--- src/rtl/wb_pkg.sv ---
`default_nettype none
// ============================================================================
// Module      : wb_pkg
// Description : Shared encodings for the write-back stage: RV32I load funct3
//               codes, FSM state encoding and load lane widths.
// Revision    : 1.0 - initial release
// ============================================================================
package wb_pkg;

    // Load size/sign encodings carried in funct3
    localparam logic [2:0] F3_LB  = 3'b000;
    localparam logic [2:0] F3_LH  = 3'b001;
    localparam logic [2:0] F3_LW  = 3'b010;
    localparam logic [2:0] F3_LBU = 3'b100;
    localparam logic [2:0] F3_LHU = 3'b101;

    // Write-back FSM states
    localparam logic [0:0] ST_IDLE     = 1'b0;
    localparam logic [0:0] ST_WAIT_MEM = 1'b1;

    // Lane widths used when slicing the raw memory word
    localparam int unsigned c_BYTE_W = 8;
    localparam int unsigned c_HALF_W = 16;
    localparam int unsigned c_WORD_W = 32;

endpackage : wb_pkg
`default_nettype wire

--- src/rtl/load_align.sv ---
`default_nettype none
// ============================================================================
// Module      : load_align
// Description : Combinational load lane select and sign/zero extension, plus
//               a fault flag for misaligned addresses or unknown funct3.
// Revision    : 1.0 - initial release
// ============================================================================
module load_align
    import wb_pkg::*;
#(
    parameter int XLEN = 32
) (
    input  logic [2:0]      i_funct3,
    input  logic [1:0]      i_addr_lo,
    input  logic [XLEN-1:0] i_raw_data,
    output logic [XLEN-1:0] o_load_data,
    output logic            o_fault
);

    logic [c_WORD_W-1:0] w_word;
    logic [c_BYTE_W-1:0] w_byte;
    logic [c_HALF_W-1:0] w_half;

    // Only the low 32-bit word carries sub-word lanes; halves use addr_lo[1]
    assign w_word = i_raw_data[c_WORD_W-1:0];
    assign w_byte = w_word[{i_addr_lo, 3'b000} +: c_BYTE_W];
    assign w_half = w_word[{i_addr_lo[1], 4'b0000} +: c_HALF_W];

    // Extend the selected lane to the full datapath width
    always_comb begin
        o_load_data = '0;
        case (i_funct3)
            F3_LB:   o_load_data = XLEN'($signed(w_byte));
            F3_LH:   o_load_data = XLEN'($signed(w_half));
            F3_LW:   o_load_data = XLEN'($signed(w_word));
            F3_LBU:  o_load_data = XLEN'(w_byte);
            F3_LHU:  o_load_data = XLEN'(w_half);
            default: o_load_data = '0;
        endcase
    end

    // Flag natural-alignment violations and encodings that are not loads
    always_comb begin
        o_fault = 1'b1;
        case (i_funct3)
            F3_LB, F3_LBU: o_fault = 1'b0;
            F3_LH, F3_LHU: o_fault = i_addr_lo[0];
            F3_LW:         o_fault = |i_addr_lo;
            default:       o_fault = 1'b1;
        endcase
    end

endmodule : load_align
`default_nettype wire

--- src/rtl/write_back_stage.sv ---
`default_nettype none
// ============================================================================
// Module      : write_back_stage
// Description : RV32I write-back stage. Retires one instruction at a time,
//               waits for load data, aligns/extends it and drives a
//               registered register-file write port and retire/error pulses.
//               Optional macro WB_INSTRET_EN adds a 64-bit retired counter.
// Revision    : 1.0 - initial release
// ============================================================================
module write_back_stage
    import wb_pkg::*;
#(
    parameter int XLEN        = 32,
    parameter int REG_AW      = 5,
    parameter int MEM_TIMEOUT = 255
) (
    input  logic              clock,
    input  logic              reset_n,
    input  logic              enable,
    input  logic              in_valid,
    output logic              in_ready,
    input  logic [REG_AW-1:0] in_rd,
    input  logic [XLEN-1:0]   in_result,
    input  logic              in_is_load,
    input  logic [2:0]        in_funct3,
    input  logic [1:0]        in_addr_lo,
    input  logic              mem_rsp_valid,
    input  logic [XLEN-1:0]   mem_rsp_data,
    output logic              rf_we,
    output logic [REG_AW-1:0] rf_waddr,
    output logic [XLEN-1:0]   rf_wdata,
    output logic              retire,
`ifdef WB_INSTRET_EN
    output logic [63:0]       instret,
`endif
    output logic              wb_error
);

    // Counter only needs to hold 0 .. MEM_TIMEOUT-1
    localparam int unsigned c_TMO_W = (MEM_TIMEOUT > 1) ? $clog2(MEM_TIMEOUT) : 1;
    localparam logic [c_TMO_W-1:0] c_TMO_LAST =
        c_TMO_W'((MEM_TIMEOUT > 0) ? (MEM_TIMEOUT - 1) : 0);

    logic [0:0]         r_state;
    logic [REG_AW-1:0]  r_rd;
    logic [2:0]         r_funct3;
    logic [1:0]         r_addr_lo;
    logic [c_TMO_W-1:0] r_tmo_cnt;

    logic               w_idle;
    logic               w_accept;
    logic               w_alu_done;
    logic               w_ld_start;
    logic               w_ld_fault;
    logic               w_ld_done;
    logic               w_tmo_last;
    logic               w_tmo_evt;
    logic [2:0]         w_al_funct3;
    logic [1:0]         w_al_addr_lo;
    logic [XLEN-1:0]    w_load_data;
    logic               w_fault;

    assign w_idle   = (r_state == ST_IDLE);
    assign in_ready = enable && w_idle;
    assign w_accept = in_valid && in_ready;

    // In IDLE the aligner checks the incoming request; while waiting it
    // formats the response using the captured funct3/addr_lo.
    assign w_al_funct3  = w_idle ? in_funct3  : r_funct3;
    assign w_al_addr_lo = w_idle ? in_addr_lo : r_addr_lo;

    load_align #(
        .XLEN (XLEN)
    ) u_load_align (
        .i_funct3    (w_al_funct3),
        .i_addr_lo   (w_al_addr_lo),
        .i_raw_data  (mem_rsp_data),
        .o_load_data (w_load_data),
        .o_fault     (w_fault)
    );

    generate
        if (MEM_TIMEOUT > 0) begin : g_tmo_on
            assign w_tmo_last = (r_tmo_cnt == c_TMO_LAST);
        end else begin : g_tmo_off
            assign w_tmo_last = 1'b0;
        end
    endgenerate

    assign w_alu_done = w_accept && !in_is_load;
    assign w_ld_fault = w_accept && in_is_load && w_fault;
    assign w_ld_start = w_accept && in_is_load && !w_fault;
    assign w_ld_done  = enable && !w_idle && mem_rsp_valid;
    // A response on the final waiting cycle wins over the timeout
    assign w_tmo_evt  = enable && !w_idle && !mem_rsp_valid && w_tmo_last;

    // FSM, request capture and memory timeout counter
    always_ff @(posedge clock or negedge reset_n) begin
        if (!reset_n) begin
            r_state   <= ST_IDLE;
            r_rd      <= '0;
            r_funct3  <= '0;
            r_addr_lo <= '0;
            r_tmo_cnt <= '0;
        end else if (enable) begin
            if (w_accept) begin
                r_rd      <= in_rd;
                r_funct3  <= in_funct3;
                r_addr_lo <= in_addr_lo;
            end
            if (w_ld_start) begin
                r_state   <= ST_WAIT_MEM;
                r_tmo_cnt <= '0;
            end else if (w_ld_done || w_tmo_evt) begin
                r_state   <= ST_IDLE;
                r_tmo_cnt <= '0;
            end else if (!w_idle && (MEM_TIMEOUT > 0)) begin
                r_tmo_cnt <= r_tmo_cnt + c_TMO_W'(1);
            end
        end
    end

    // Registered write port and single-cycle retire/error pulses
    always_ff @(posedge clock or negedge reset_n) begin
        if (!reset_n) begin
            rf_we    <= 1'b0;
            rf_waddr <= '0;
            rf_wdata <= '0;
            retire   <= 1'b0;
            wb_error <= 1'b0;
        end else if (enable) begin
            rf_we    <= 1'b0;
            retire   <= 1'b0;
            wb_error <= 1'b0;
            if (w_alu_done) begin
                rf_we    <= (in_rd != '0);
                rf_waddr <= in_rd;
                rf_wdata <= in_result;
                retire   <= 1'b1;
            end else if (w_ld_done) begin
                rf_we    <= (r_rd != '0);
                rf_waddr <= r_rd;
                rf_wdata <= w_load_data;
                retire   <= 1'b1;
            end else if (w_ld_fault || w_tmo_evt) begin
                wb_error <= 1'b1;
            end
        end
    end

`ifdef WB_INSTRET_EN
    // Retired-instruction counter; wraps naturally at 2^64
    always_ff @(posedge clock or negedge reset_n) begin
        if (!reset_n) begin
            instret <= '0;
        end else if (w_alu_done || w_ld_done) begin
            instret <= instret + 64'd1;
        end
    end
`endif

endmodule : write_back_stage
`default_nettype wire

--- config.mk ---
export PLATFORM = ihp-sg13g2
export DESIGN_NAME = write_back_stage
export DESIGN_NICKNAME = d
export VERILOG_FILES = /design/src/rtl/wb_pkg.sv /design/src/rtl/load_align.sv /design/src/rtl/write_back_stage.sv
export SDC_FILE = /design/constraint.sdc
export NUM_CORES = 1
export LEC_CHECK = 0
export BUFFER_PORTS_ARGS = -buffer_cell sg13g2_buf_2
export CORE_MARGIN = 17
export CORE_UTILIZATION = 30
export CTS_CLUSTER_DIAMETER = 40
export CTS_CLUSTER_SIZE = 6
export DETAILED_ROUTE_END_ITERATION = 8
export PLACE_DENSITY = 0.61
export SETUP_SLACK_MARGIN = 0.02
export SYNTH_ARGS = -nofsm -noshare
export SYNTH_HDL_FRONTEND = slang
export SYNTH_HIERARCHICAL = 1
export SYNTH_SLANG_ARGS = --single-unit
--- constraint.sdc ---
create_clock -name clock -period 1.6 [get_ports clock]
set_input_delay 0.16 -clock clock [delete_from_list [all_inputs] [get_ports clock]]
set_output_delay 0.16 -clock clock [all_outputs]
set_load 0.01 [all_outputs]
Word level (Yosys, flattened, before mapping) --
Index checks and enable logic that the tools add are counted.
Word-level totals: register bits after elaboration 59, input port bits 80, output and inout port bits 41
Operators by class: add/sub/neg operators 1, equality and inequality tests 5, shift-type cells 2, mux-type cells 20, bitwise logic cells 1, reductions and logical operators 28
Operators with widths (number):
- $pmux W32 S5 | 1
- $mux W32 | 2
- $shiftx A32 B6 Y16 | 1
- $shiftx A32 B6 Y8 | 1
- $mux W8 | 3
- $logic_and A1 B1 Y1 | 10
- $mux W5 | 2
- $reduce_bool A5 Y1 | 2
- $mux W1 | 9
- $add A8 B1 Y8 const B | 1
- $eq A8 B8 Y1 const B | 1
- $reduce_and A2 Y1 | 4
- $eq A3 B3 Y1 const B | 2
- $reduce_or A2 Y1 | 3
- $reduce_bool A2 Y1 | 2
- $eq A3 B1 Y1 const B | 1
- $eq A3 B2 Y1 const B | 1
- $logic_not A1 Y1 | 3
- $logic_not A3 Y1 | 1
- $mux W3 | 1
- $pmux W1 S3 | 1
- $reduce_bool A3 Y1 | 1
- $logic_or A1 B1 Y1 | 2
- $mux W2 | 1
- $not A1 Y1 | 1

Logic depth before layout (Yosys ltp) --
Gate-level depths: netlist of run 1.
word-level depth 9, depth in mapped cells 12

Modules after synthesis --
The synthesis of run 1 kept the hierarchy.
By module, submodules not included:
- write_back_stage | times used 1, cells an instance 276, area an instance 4972.1 um^2, seq. area each 2890.3 um^2
- load_align | times used 1, cells an instance 113, area an instance 1133.4 um^2, seq. area each 0.0 um^2

Worst setup path before layout of run 1 --
OpenSTA, ideal clock, no wires.
path kind reg2reg, start register r_state, end register r_tmo_cnt[6], library setup time 0.128 ns, arrival time 1.389 ns, data required time 1.472 ns, setup slack 0.083 ns, stages on the path, launching flop included 13, buffers on the path 4, clock period less this slack 1.517 ns, cell sequence dfrbpq_1 -> buf_4 -> mux2_1 -> buf_16 -> nor3_1 -> nand2b_1 -> a21oi_1 -> nor2b_1 -> a22oi_1 -> buf_1 -> buf_2 -> or3_1 -> a21oi_1
RTL lines:
- from (decl) | line write_back_stage.sv:44 | logic [0:0] r_state;
- from (signal assigned) | line write_back_stage.sv:100 | r_state <= ST_IDLE;
- from (signal assigned) | line write_back_stage.sv:112 | r_state <= ST_WAIT_MEM;
- from (signal assigned) | line write_back_stage.sv:115 | r_state <= ST_IDLE;
- $mux W2 (*) | line write_back_stage.sv:70 | assign w_al_addr_lo = w_idle ? in_addr_lo : r_addr_lo;
- named net w_al_addr_lo[1] | line write_back_stage.sv:59 | logic [1:0] w_al_addr_lo;
- $reduce_or A2 Y1 (*) | line load_align.sv:48 | F3_LW: o_fault = |i_addr_lo;
- $pmux W1 S3 (*) | line load_align.sv:45 | case (i_funct3)
- named net w_fault | line write_back_stage.sv:61 | logic w_fault;
- $logic_not A1 Y1 (*) | line write_back_stage.sv:92 | assign w_ld_start = w_accept && in_is_load && !w_fault;
- $logic_and A1 B1 Y1 (*) | line write_back_stage.sv:92
- $reduce_bool A3 Y1 (no line)
- $reduce_and A2 Y1 (no line)
- to (signal assigned) | line write_back_stage.sv:118 | r_tmo_cnt <= r_tmo_cnt + c_TMO_W'(1);
- to (decl) | line write_back_stage.sv:48 | logic [c_TMO_W-1:0] r_tmo_cnt;
The timed path passes the listed nets; every way through them passes the cells marked *. A chain may end at the register's enable or synchronous reset.

Worst setup path after layout of run 1 --
start register r_state, end register r_tmo_cnt[4]
On the way: word-level cells in the longest chain between the ends 8
RTL lines:
- $mux W3 (*) | line write_back_stage.sv:69 | assign w_al_funct3 = w_idle ? in_funct3 : r_funct3;
- named net w_al_funct3[2] | line write_back_stage.sv:58 | logic [2:0] w_al_funct3;
- $eq A3 B1 Y1, or another cell as far along | line load_align.sv:45
- $reduce_or A2 Y1 | line load_align.sv:45
- $pmux W1 S3 (*) | line load_align.sv:45
- named net w_fault | line write_back_stage.sv:61
- $logic_not A1 Y1 (*) | line write_back_stage.sv:92
- $logic_and A1 B1 Y1 (*) | line write_back_stage.sv:92
- $reduce_bool A3 Y1 (no line)
- $reduce_and A2 Y1 (no line)
Marked as above.

==> metrics.cfg, run 1 <==
[clock_tree]
cts_num_sinks = 59
htreeDepth = 4
cts_buffers = 17
cts_tree = built
clk_latency_ns = 0.29
clk_pin_slew_ns = 0.03
cts_buffer_depth = 2
clockRootBuffer = buf_8

[route]
vias_per_cell = 5.93
metal3_length_um = 7360
wl_per_cell_um = 28.9
postRouteAntennaNets = 0
dr.first_iter.drc_count = 207
first_pass_iters = 4
num_vias = 3334
remaining_drc_errors = 0
metal2_length_um = 8390
totalWireLength_um = 16200
wl_metal4_um = 475

[power_and_ir_drop]
pwr-share-clk = 0.295
p_int_mw = 5.18
switchingPower_mw = 1.80
power_density_mw_per_mm2 = 857
swShare = 0.258
p_comb_frac = 0.274
irDropWorstVdd_uv = 7170
pwr-share-seq = 0.430
p_total_mw = 6.99
leakage_nw = 785

[die]
die_w_um = 177
start_util = 0.307
rows = 37
ioPinCount = 121
coreArea_sq_mm = 0.0199
die_area_sq_mm = 0.0312
die-height_um = 177
taps = 0

[worst_setup_path]
worstPathRequired_ns = 1.76
end_kind = flop
crit_buf_inv = 1
critPathKind = reg -> reg
crit_path_max_fanout = 6
critPathSlowestCell = dfrbpq_2
path_delay_family = simple AND/OR/NAND/NOR gates
cp.arrival_ns = 1.63
cpPeakStageDelay_ns = 0.22
path_cells = mux2_1 -> nor3_1 -> nand2b_1 -> a21oi_2 -> nor2b_1 -> a22oi_1 -> buf_2 -> or3_1 -> a21oi_1
start_kind = flop

[placement]
io_buffers = 120
globalplace.congestion = 0.505
dp.final_hpwl_um = 13400

[yosys]
ys_seq_elements = 59
synthFlopType = dfrbpq_1
avgSynthCellArea_sq_um = 15.7
synthCells = 389
syn-num-nets = 469
syn-cell-area_sq_mm = 0.00611
synth_warnings = 4
synthDistinctLibCells = 29
seq_area_frac_synth = 0.473

[global_routing]
antenna_found_initial = 0
grt_max_degree = 17
grt_pass1_wl_um = 24100
grt_pass1_vias = 3534
grt_util_all_layers = 0.0697
grt.overflow.total = 0

[min_path]
hold_class = in -> reg

[timing]
rsz0062_at_grt = yes
drv_fanout = 1
relSlewSlack = 0.853
max_freq_ghz = 0.678
finalSetupTns_ns = 0
worst_pin_slew_ns = 0.369
fin_skew_ns = 0.00679
hold_violations = 0
finalCriticalPeriod_ns = 1.47
drv_slew = 0
timing.final.crit_share = 0.922
finalSetupViolCount = 0

[status]
violations = fanout limit
outcome = finished with violations

[flow_run]
cap_violations = 0

[final_layout]
antenna_cells = 0
syn_to_final_growth_pct = 33.5
final_layout_size_suffix_gt1_frac = 0.297
final_nets = 639

==> metrics by stage <==
stage / cells / cell area, sq um / hold slack, ns / worst slack (ns) / util
global placement: 538 / 7330 / 0.288 / 0.131 / 0.369
CTS: 560 / 8110 / 0.00545 / 0.0235 / 0.408
detailed placement: 538 / 7330 / 0.291 / 0.0293 / 0.369
floorplan: 389 / 6110 / 0.232 / 0.0826 / -
finish: 562 / 8150 / 0.0292 / 0.125 / 0.410
global route: 562 / 8150 / 0.0276 / 0.0165 / 0.410
==> flip-flops by register name (all words and copies together) (netlist names) <==
register and count:
retire 1, r_rd 5, r_addr_lo 2, r_state 1
r_tmo_cnt 8, r_funct3 3, wb_error 1, rf_wdata 32
rf_waddr 5, rf_we 1
==> power groups by stage <==
stage	combinational, mW	clock (mW)	sequential (mW)
final	1.92	2.06	3.01
after global routing	2.13	2.16	3.06
after CTS	1.90	2.10	3.01
after detailed placement	1.89	0	3.03
after global placement	1.86	0	3.01
after floorplan	1.14	0	3.06
==> area by class of cell <==
| class | instances | area (sq um) |
|---|---|---|
| fillers | 1251 | 11700 |
| flip-flops and latches | 59 | 2890 |
| multi-input cells | 263 | 2710 |
| repair buffers | 176 | 1550 |
| clock buffers | 17 | 749 |
| inverters | 42 | 229 |
| clock inverters | 5 | 27.2 |
==> cells by family after synthesis <==
family	after synthesis	share of synthesized area
compound gates	144	0.230
buf+inv	67	0.0874
flops	59	0.473
mux	24	0.0737
simple gates	95	0.136
==> per-layer routing <==
| layer | track usage | part of all wire |
|---|---|---|
| Metal3 | 0.114 | 0.45 |
| Metal2 | 0.171 | 0.52 |
| Metal4 | 0 | 0.029 |
| Metal5 | 0 | 0 |
==> cells in the final DEF, fill, tap and decap left out <==
| cell | Yosys | layout |
|---|---|---|
| and2_1 | 3 | 3 |
| inv_1 | 42 | 47 |
| mux2_2 | 8 | 9 |
| o21ai_1 | 55 | 55 |
| or3_1 | 8 | 8 |
| a22oi_1 | 48 | 48 |
| buf_1 | 7 | 42 |
| nand4_1 | 2 | 2 |
| or4_1 | 1 | 1 |
| buf_2 | 12 | 132 |
| dfrbpq_2 | 0 | 1 |
| a21o_1 | 2 | 2 |
| buf_16 | 1 | 16 |
| nor2b_2 | 0 | 1 |
| nand2_1 | 42 | 42 |
| nor2_1 | 8 | 8 |
| and3_1 | 2 | 2 |
| nand3b_1 | 2 | 2 |
| nor4_1 | 1 | 1 |
| or2_1 | 2 | 2 |
| nand2b_1 | 3 | 3 |
| and2_2 | 1 | 1 |
| nand3_1 | 3 | 3 |
| nor3_1 | 3 | 3 |
| mux2_1 | 16 | 15 |
| a21oi_2 | 1 | 4 |
| a21oi_1 | 38 | 35 |
| buf_8 | 3 | 3 |
| dfrbpq_1 | 59 | 58 |
| nor2b_1 | 14 | 13 |
==> path summary, 6_finish.rpt <==
check / start / to / slack (ns) / cells after the start
worst max-delay path: r_state / r_tmo_cnt[4] / 0.13 / 9
worst min-delay path: in_result[4] / rf_wdata[4] / 0.03 / 3
worst max register to register: r_state / r_tmo_cnt[4] / 0.13 / 9
worst min register to register: rf_wdata[30] / rf_wdata[30] / 0.30 / 2
max in group asynchronous: reset_n / rf_wdata[15] / 1.01 / 3
min in group asynchronous: reset_n / rf_wdata[4] / 0.11 / 1
==> repair_timing <==
action / 4_1_cts / 5_1_grt
hold buffers: 0 / 0
setup buffers: 0 / 2
resized for setup: 0 / 9
setup endpoints to repair: 0 / 14
==> synth_stat cells, drive strengths merged (4+ instances only) <==
| library cell | n | share of area |
|---|---|---|
| nand2 | 42 | 0.050 |
| a21oi | 39 | 0.059 |
| dfrbpq | 59 | 0.47 |
| o21ai | 55 | 0.082 |
| mux2 | 24 | 0.074 |
| inv | 42 | 0.037 |
| nor2 | 8 | 0.0095 |
| a22oi | 48 | 0.085 |
| or3 | 8 | 0.017 |
| buf | 25 | 0.050 |
| and2 | 4 | 0.0062 |
| nor2b | 14 | 0.021 |
==> worst register-to-register path: cells and delay by family, from the launching register on <==
kind,cells,stage delay (ns)
flops,1,0.22
mux,1,0.22
buf+inv,1,0.15
simple gates,4,0.44
compound gates,3,0.31
Power figures use the tool's default switching activity.
==> run 2: changes to the inputs <==
CORE_ASPECT_RATIO = 1.1   (was default)
==> run 2 against run 1 <==
- the run still ends with fanout limit unresolved
- cell count grew 0.53%
- cell area grew 0.40%
- sequential share of layout area shrank 0.14 points
- clock power is essentially flat
- critical path depth grew 1
- clock-buffer cell count is the same
- total power grew 0.19%
- first-iteration DRC count shrank 12%
- clock skew is essentially flat
- hold slack gained 0.0077 ns
==> metrics.cfg, run 2 (synthesized netlist as in run 1, its figures left out) <==
[status]
outcome = finished with violations
violations = fanout limit

[worst_setup_path]
critPathKind = reg -> reg
end_kind = flop
timing.critical_path.from = r_state
start_kind = flop
r2r-start = r_state
worstPathRequired_ns = 1.76
cp.arrival_ns = 1.61
crit_path_max_fanout = 7

[power_and_ir_drop]
irDropWorstVdd_uv = 7620
leakage_nw = 785
power_density_mw_per_mm2 = 855

[route]
remaining_drc_errors = 0
vias_per_cell = 5.91
num_vias = 3339
wl_per_cell_um = 28.8
dr.first_iter.drc_count = 182
first_pass_iters = 4
totalWireLength_um = 16300
postRouteAntennaNets = 0

[clock_tree]
cts_num_sinks = 59
htreeDepth = 4
clk_latency_ns = 0.29
clk_pin_slew_ns = 0.03
cts_tree = built
hold_buffers = 0
cts_buffer_depth = 2
clockRootBuffer = buf_8
cts_buffers = 17

[placement]
post-place-ws_ns = 0.0526
dp.final_hpwl_um = 13400
globalplace.congestion = 0.499
io_buffers = 120

[die]
coreArea_sq_mm = 0.0200
start_util = 0.306
die_w_um = 170
ioPinCount = 121
rows = 39
taps = 0
die_area_sq_mm = 0.0312
die-height_um = 184

[timing]
fin_skew_ns = 0.00629
worst_slack_ns = 0.149
relSlewSlack = 0.858
drv_slew = 0
finalSetupViolCount = 0
timing.final.crit_share = 0.907
drv_fanout = 1
rsz0062_at_grt = no
max_freq_ghz = 0.689
hold_violations = 0
finalCriticalPeriod_ns = 1.45
worst_pin_slew_ns = 0.357
finalSetupTns_ns = 0

[final_layout]
final_util = 0.410
regMostFlops = rf_wdata
syn_to_final_growth_pct = 34.0
largest_reg_flops = 32
antenna_cells = 0
final_layout_size_suffix_gt1_frac = 0.297
largest_registers = rf_wdata: 32 flops, r_tmo_cnt: 8 flops
final_nets = 642
layout_commonest_cell = buf_2
layout_common_cells = buf_2 (133), dfrbpq_1 (58), o21ai_1 (55)

[global_routing]
grt_pass1_wl_um = 24400
grt_util_all_layers = 0.0703
grt_max_degree = 17
antenna_found_initial = 0
grt_pass1_vias = 3565
grt.overflow.total = 0

[min_path]
hold_path_startpoint = in_result[3]
hold_class = in -> reg

[flow_run]
cap_violations = 0

==> run 2: cell types whose count changed in the layout (fill, tap and decap cells not counted), sizes merged <==
cell  change
buf       +3
==> run 2: timing repair <==
item / in CTS / in global routing
setup buffers: 0 / 5
resized for setup: 0 / 8
setup endpoints to repair: 0 / 16
==> run 2: per-stage QoR <==
step | std cells | cell area (sq um) | hold WS (ns) | total power [mW]
2_1_floorplan | 389 | 6110 | 0.232 | 4.21
3_3_place_gp | 538 | 7350 | 0.289 | 4.89
3_5_place_dp | 538 | 7350 | 0.288 | 4.93
4_1_cts | 560 | 8130 | 0.0245 | 7.01
5_1_grt | 565 | 8180 | 0.0327 | 7.35
6_report | 565 | 8180 | 0.0369 | 7.00
==> run 2: area by class of cell <==
class                   count  area [sq um]
fillers                  1279         11800
flip-flops and latches     59          2890
multi-input cells         263          2700
repair buffers            179          1590
clock buffers              17           749
inverters                  42           229
clock inverters             5          27.2
==> run 2: metal layers <==
layer | wire (um) | part of all wire | track usage | vias up
Metal1 | - | - | - | 1769
Metal2 | 8980 | 0.55 | 0.179 | 1531
Metal3 | 7050 | 0.43 | 0.110 | 39
Metal4 | 249 | 0.015 | 0 | 0
Metal5 | 0 | 0 | 0 | -
==> run 2: final timing paths <==
| kind | endpoint | slack (ns) | cells after the start |
|---|---|---|---|
| min in group asynchronous | wb_error | 0.10 | 1 |
| max in group asynchronous | rf_we | 1.05 | 3 |
| hold / removal | rf_wdata[3] | 0.04 | 3 |
| setup / recovery | r_tmo_cnt[6] | 0.15 | 10 |
| setup reg to reg | r_tmo_cnt[6] | 0.15 | 10 |
| hold reg to reg | rf_wdata[5] | 0.30 | 2 |
==> run 2: worst max-delay path, cell delays in order (launching register included) <==
cell and delay [ns]:
dfrbpq_2 0.22, mux2_1 0.21, nor3_1 0.11, nand2b_1 0.10, a21oi_2 0.09, nor2b_1 0.07
a22oi_1 0.14, buf_2 0.15, buf_1 0.08, o21ai_1 0.09, a21oi_1 0.07
==> run 2: report_power, final <==
| group | switching [mW] | internal (mW) | total, mW |
|---|---|---|---|
| Combinational | 1.03 | 0.902 | 1.93 |
| Sequential | 0.211 | 2.80 | 3.01 |
| Clock | 0.557 | 1.50 | 2.06 |
==> run 3: changes to the inputs <==
PLACE_DENSITY = 0.6   (was 0.61)
RECOVER_POWER = 25   (was default)
SYNTH_HIERARCHICAL = default   (was 1)
==> run 3 against run 2 <==
- global-route usage about the same
- clock power about the same
- flip-flop and latch count unchanged
- sequential power down 13%
- first-iteration DRC count up 52%
- total power down 17%
- the run still ends with fanout limit unresolved
- cell area up 3.8%
- sequential share of layout area down 1.3 points
- critical endpoint is now rf_wdata[11]
- die area up 8.9%
==> metrics.cfg, run 3 <==
[timing]
finalSetupTns_ns = 0
drv_slew = 0
finalCriticalPeriod_ns = 1.43
drv_fanout = 1
relSlewSlack = 0.797
finalSetupViolCount = 0
hold_ws_ns = 0.0334
timing.final.crit_share = 0.893
worst_pin_slew_ns = 0.510
rsz0062_at_grt = no
max_freq_ghz = 0.700
fin_skew_ns = 0.0183
hold_violations = 0

[yosys]
synth_top_area_share = 0.426
synth-simple-area-share = 0.145
ys_seq_elements = 59
synth_mux_area_frac = 0.0535
avgSynthCellArea_sq_um = 16.4
synthFlopType = dfrbpq_1
synth_most_common_cell = dfrbpq_1
syn-cell-area_sq_mm = 0.00678
synth_compound_area_frac = 0.272
synthTopCellsByCount = dfrbpq_1 (59), a22oi_1 (41), a21oi_1 (39), o21ai_1 (37), a221oi_1 (25)
syn-num-nets = 494
synth_warnings = 1
synth_top_cell_by_area = dfrbpq_1
synthCells = 414
seq_area_frac_synth = 0.426
synthTopCellsByArea = dfrbpq_1 (43%), a22oi_1 (6.6%), a221oi_1 (5.4%)
synthDistinctLibCells = 35
synth-xor-area-share = 0
synth_comb_area_leader = compound AO/OA/AOI/OAI gates

[final_layout]
layout_common_cells = buf_2 (126), dfrbpq_1 (59), buf_1 (44)
fillers = 1427
regMostFlops = rf_wdata
final_nets = 648
final_layout_size_suffix_gt1_frac = 0.296
largest_registers = rf_wdata: 32 flops, r_tmo_cnt: 8 flops
antenna_cells = 0
largest_reg_flops = 32
layout_commonest_cell = buf_2
syn_to_final_growth_pct = 25.3

[power_and_ir_drop]
power_density_mw_per_mm2 = 687
leakage_nw = 905
p_total_mw = 5.84
irDropWorstVdd_uv = 11000

[die]
die_w_um = 177
die_area_sq_mm = 0.0340
die-height_um = 192
taps = 0
ioPinCount = 121
coreArea_sq_mm = 0.0222
rows = 41
start_util = 0.306

[clock_tree]
clockRootBuffer = buf_8
cts_buffers = 17
cts_buffer_depth = 2
cts_setup_buffers = 0
clk_latency_ns = 0.30
clk_pin_slew_ns = 0.03
cts_tree = built
htreeDepth = 4
post_cts_resized = 0
cts_num_sinks = 59
hold_buffers = 0

[worst_setup_path]
r2r-start = r_state
end_kind = flop
start_kind = flop
path_cells = buf_1 -> inv_2 -> nor2_2 -> and2_1 -> buf_1 -> o21ai_1 -> a22oi_1
path_delay_family = buffers and inverters
critPathKind = reg -> reg
worstPathRequired_ns = 1.77
critPathSlowestCell = dfrbpq_1
cpPeakStageDelay_ns = 0.25
path_common_cell = buf_1
r2r_slack_ns = 0.17
timing.critical_path.from = r_state
crit_buf_inv = 3
cp.arrival_ns = 1.60
crit_path_max_fanout = 8

[status]
violations = fanout limit
outcome = finished with violations

[global_routing]
grt_util_all_layers = 0.0698
grt_pass1_vias = 3788
grt_max_degree = 17
grt.overflow.total = 0
grt_pass1_wl_um = 26400
antenna_found_initial = 0

[route]
vias_per_cell = 6.46
wl_per_cell_um = 31.0
first_pass_iters = 4
postRouteAntennaNets = 0
dr.first_iter.drc_count = 277
totalWireLength_um = 17700
num_vias = 3687
remaining_drc_errors = 0

[min_path]
hold_path_startpoint = in_result[7]
hold_class = in -> reg

[placement]
io_buffers = 120
globalplace.congestion = 0.498
dp.final_hpwl_um = 14500

[flow_run]
cap_violations = 0

[run 3: changes by cell type after synthesis, moves of 4 or more]
cell / before / now
buf_4: 2 / 9
inv_1: 42 / 20
nand2_1: 42 / 20
nor2_2: 0 / 4
mux2_1: 16 / 9
and2_1: 3 / 19
a22oi_1: 48 / 41
o21ai_1: 55 / 37
or3_1: 8 / 1
nor2b_1: 14 / 10
a221oi_1: 0 / 25
a21o_1: 2 / 24
buf_8: 3 / 11
nand2b_1: 3 / 13
[run 3: final timing paths]
path                            depth (start not counted)      endpoint
worst max-delay path                                    7  rf_wdata[11]
worst min-delay path                                    3   rf_wdata[7]
worst max register to register                          7  rf_wdata[11]
worst min register to register                          2        retire
max in group asynchronous                               3  rf_wdata[19]
min in group asynchronous                               2       r_rd[3]
[run 3: logic make-up (layout without fill, tap and decap cells)]
logic type	Yosys count	after routing
AND/OR/NAND/NOR	107	107
flip-flops	59	59
buffers and inverters	60	217
AO/OA/AOI/OAI	169	169
multiplexers	19	19
[run 3: layout make-up]
class	instances	area (sq um)	area share
inverter	23	131	0.0154
clock buffer	17	749	0.0882
clock inverter	5	27.2	0.00320
sequential	59	2890	0.340
timing repair buffer	172	1510	0.178
multi-input combinational	295	3190	0.375
[run 3: tightest hold or removal path, cell delays in order]
cell and delay, ns:
buf_2 0.06, nand2_1 0.03, a22oi_1 0.05
[run 3: power breakdown]
part / switching [mW] / total [mW] / internal, mW
sequential: 0.152 / 2.61 / 2.46
combinational: 0.590 / 1.14 / 0.555
clock: 0.576 / 2.08 / 1.50
total: 1.32 / 5.84 / 4.52
[run 3: per-layer routing]
metal / GRT usage / routed length [um] / vias up / part of all wire
Metal1: - / - / 1874 / -
Metal2: 0.167 / 8410 / 1689 / 0.47
Metal3: 0.117 / 8290 / 124 / 0.47
Metal4: 0.000660 / 1000 / 0 / 0.057
Metal5: 0 / 0 / - / 0
[run 3: metrics by stage]
step	util	cells	instance area [sq um]	setup slack (ns)
CTS	0.383	571	8500	0.142
finish	0.383	571	8500	0.172
global placement	0.348	549	7720	0.197
global route	0.383	571	8500	0.0290
detailed placement	0.348	549	7720	0.159
floorplan	-	414	6780	0.400
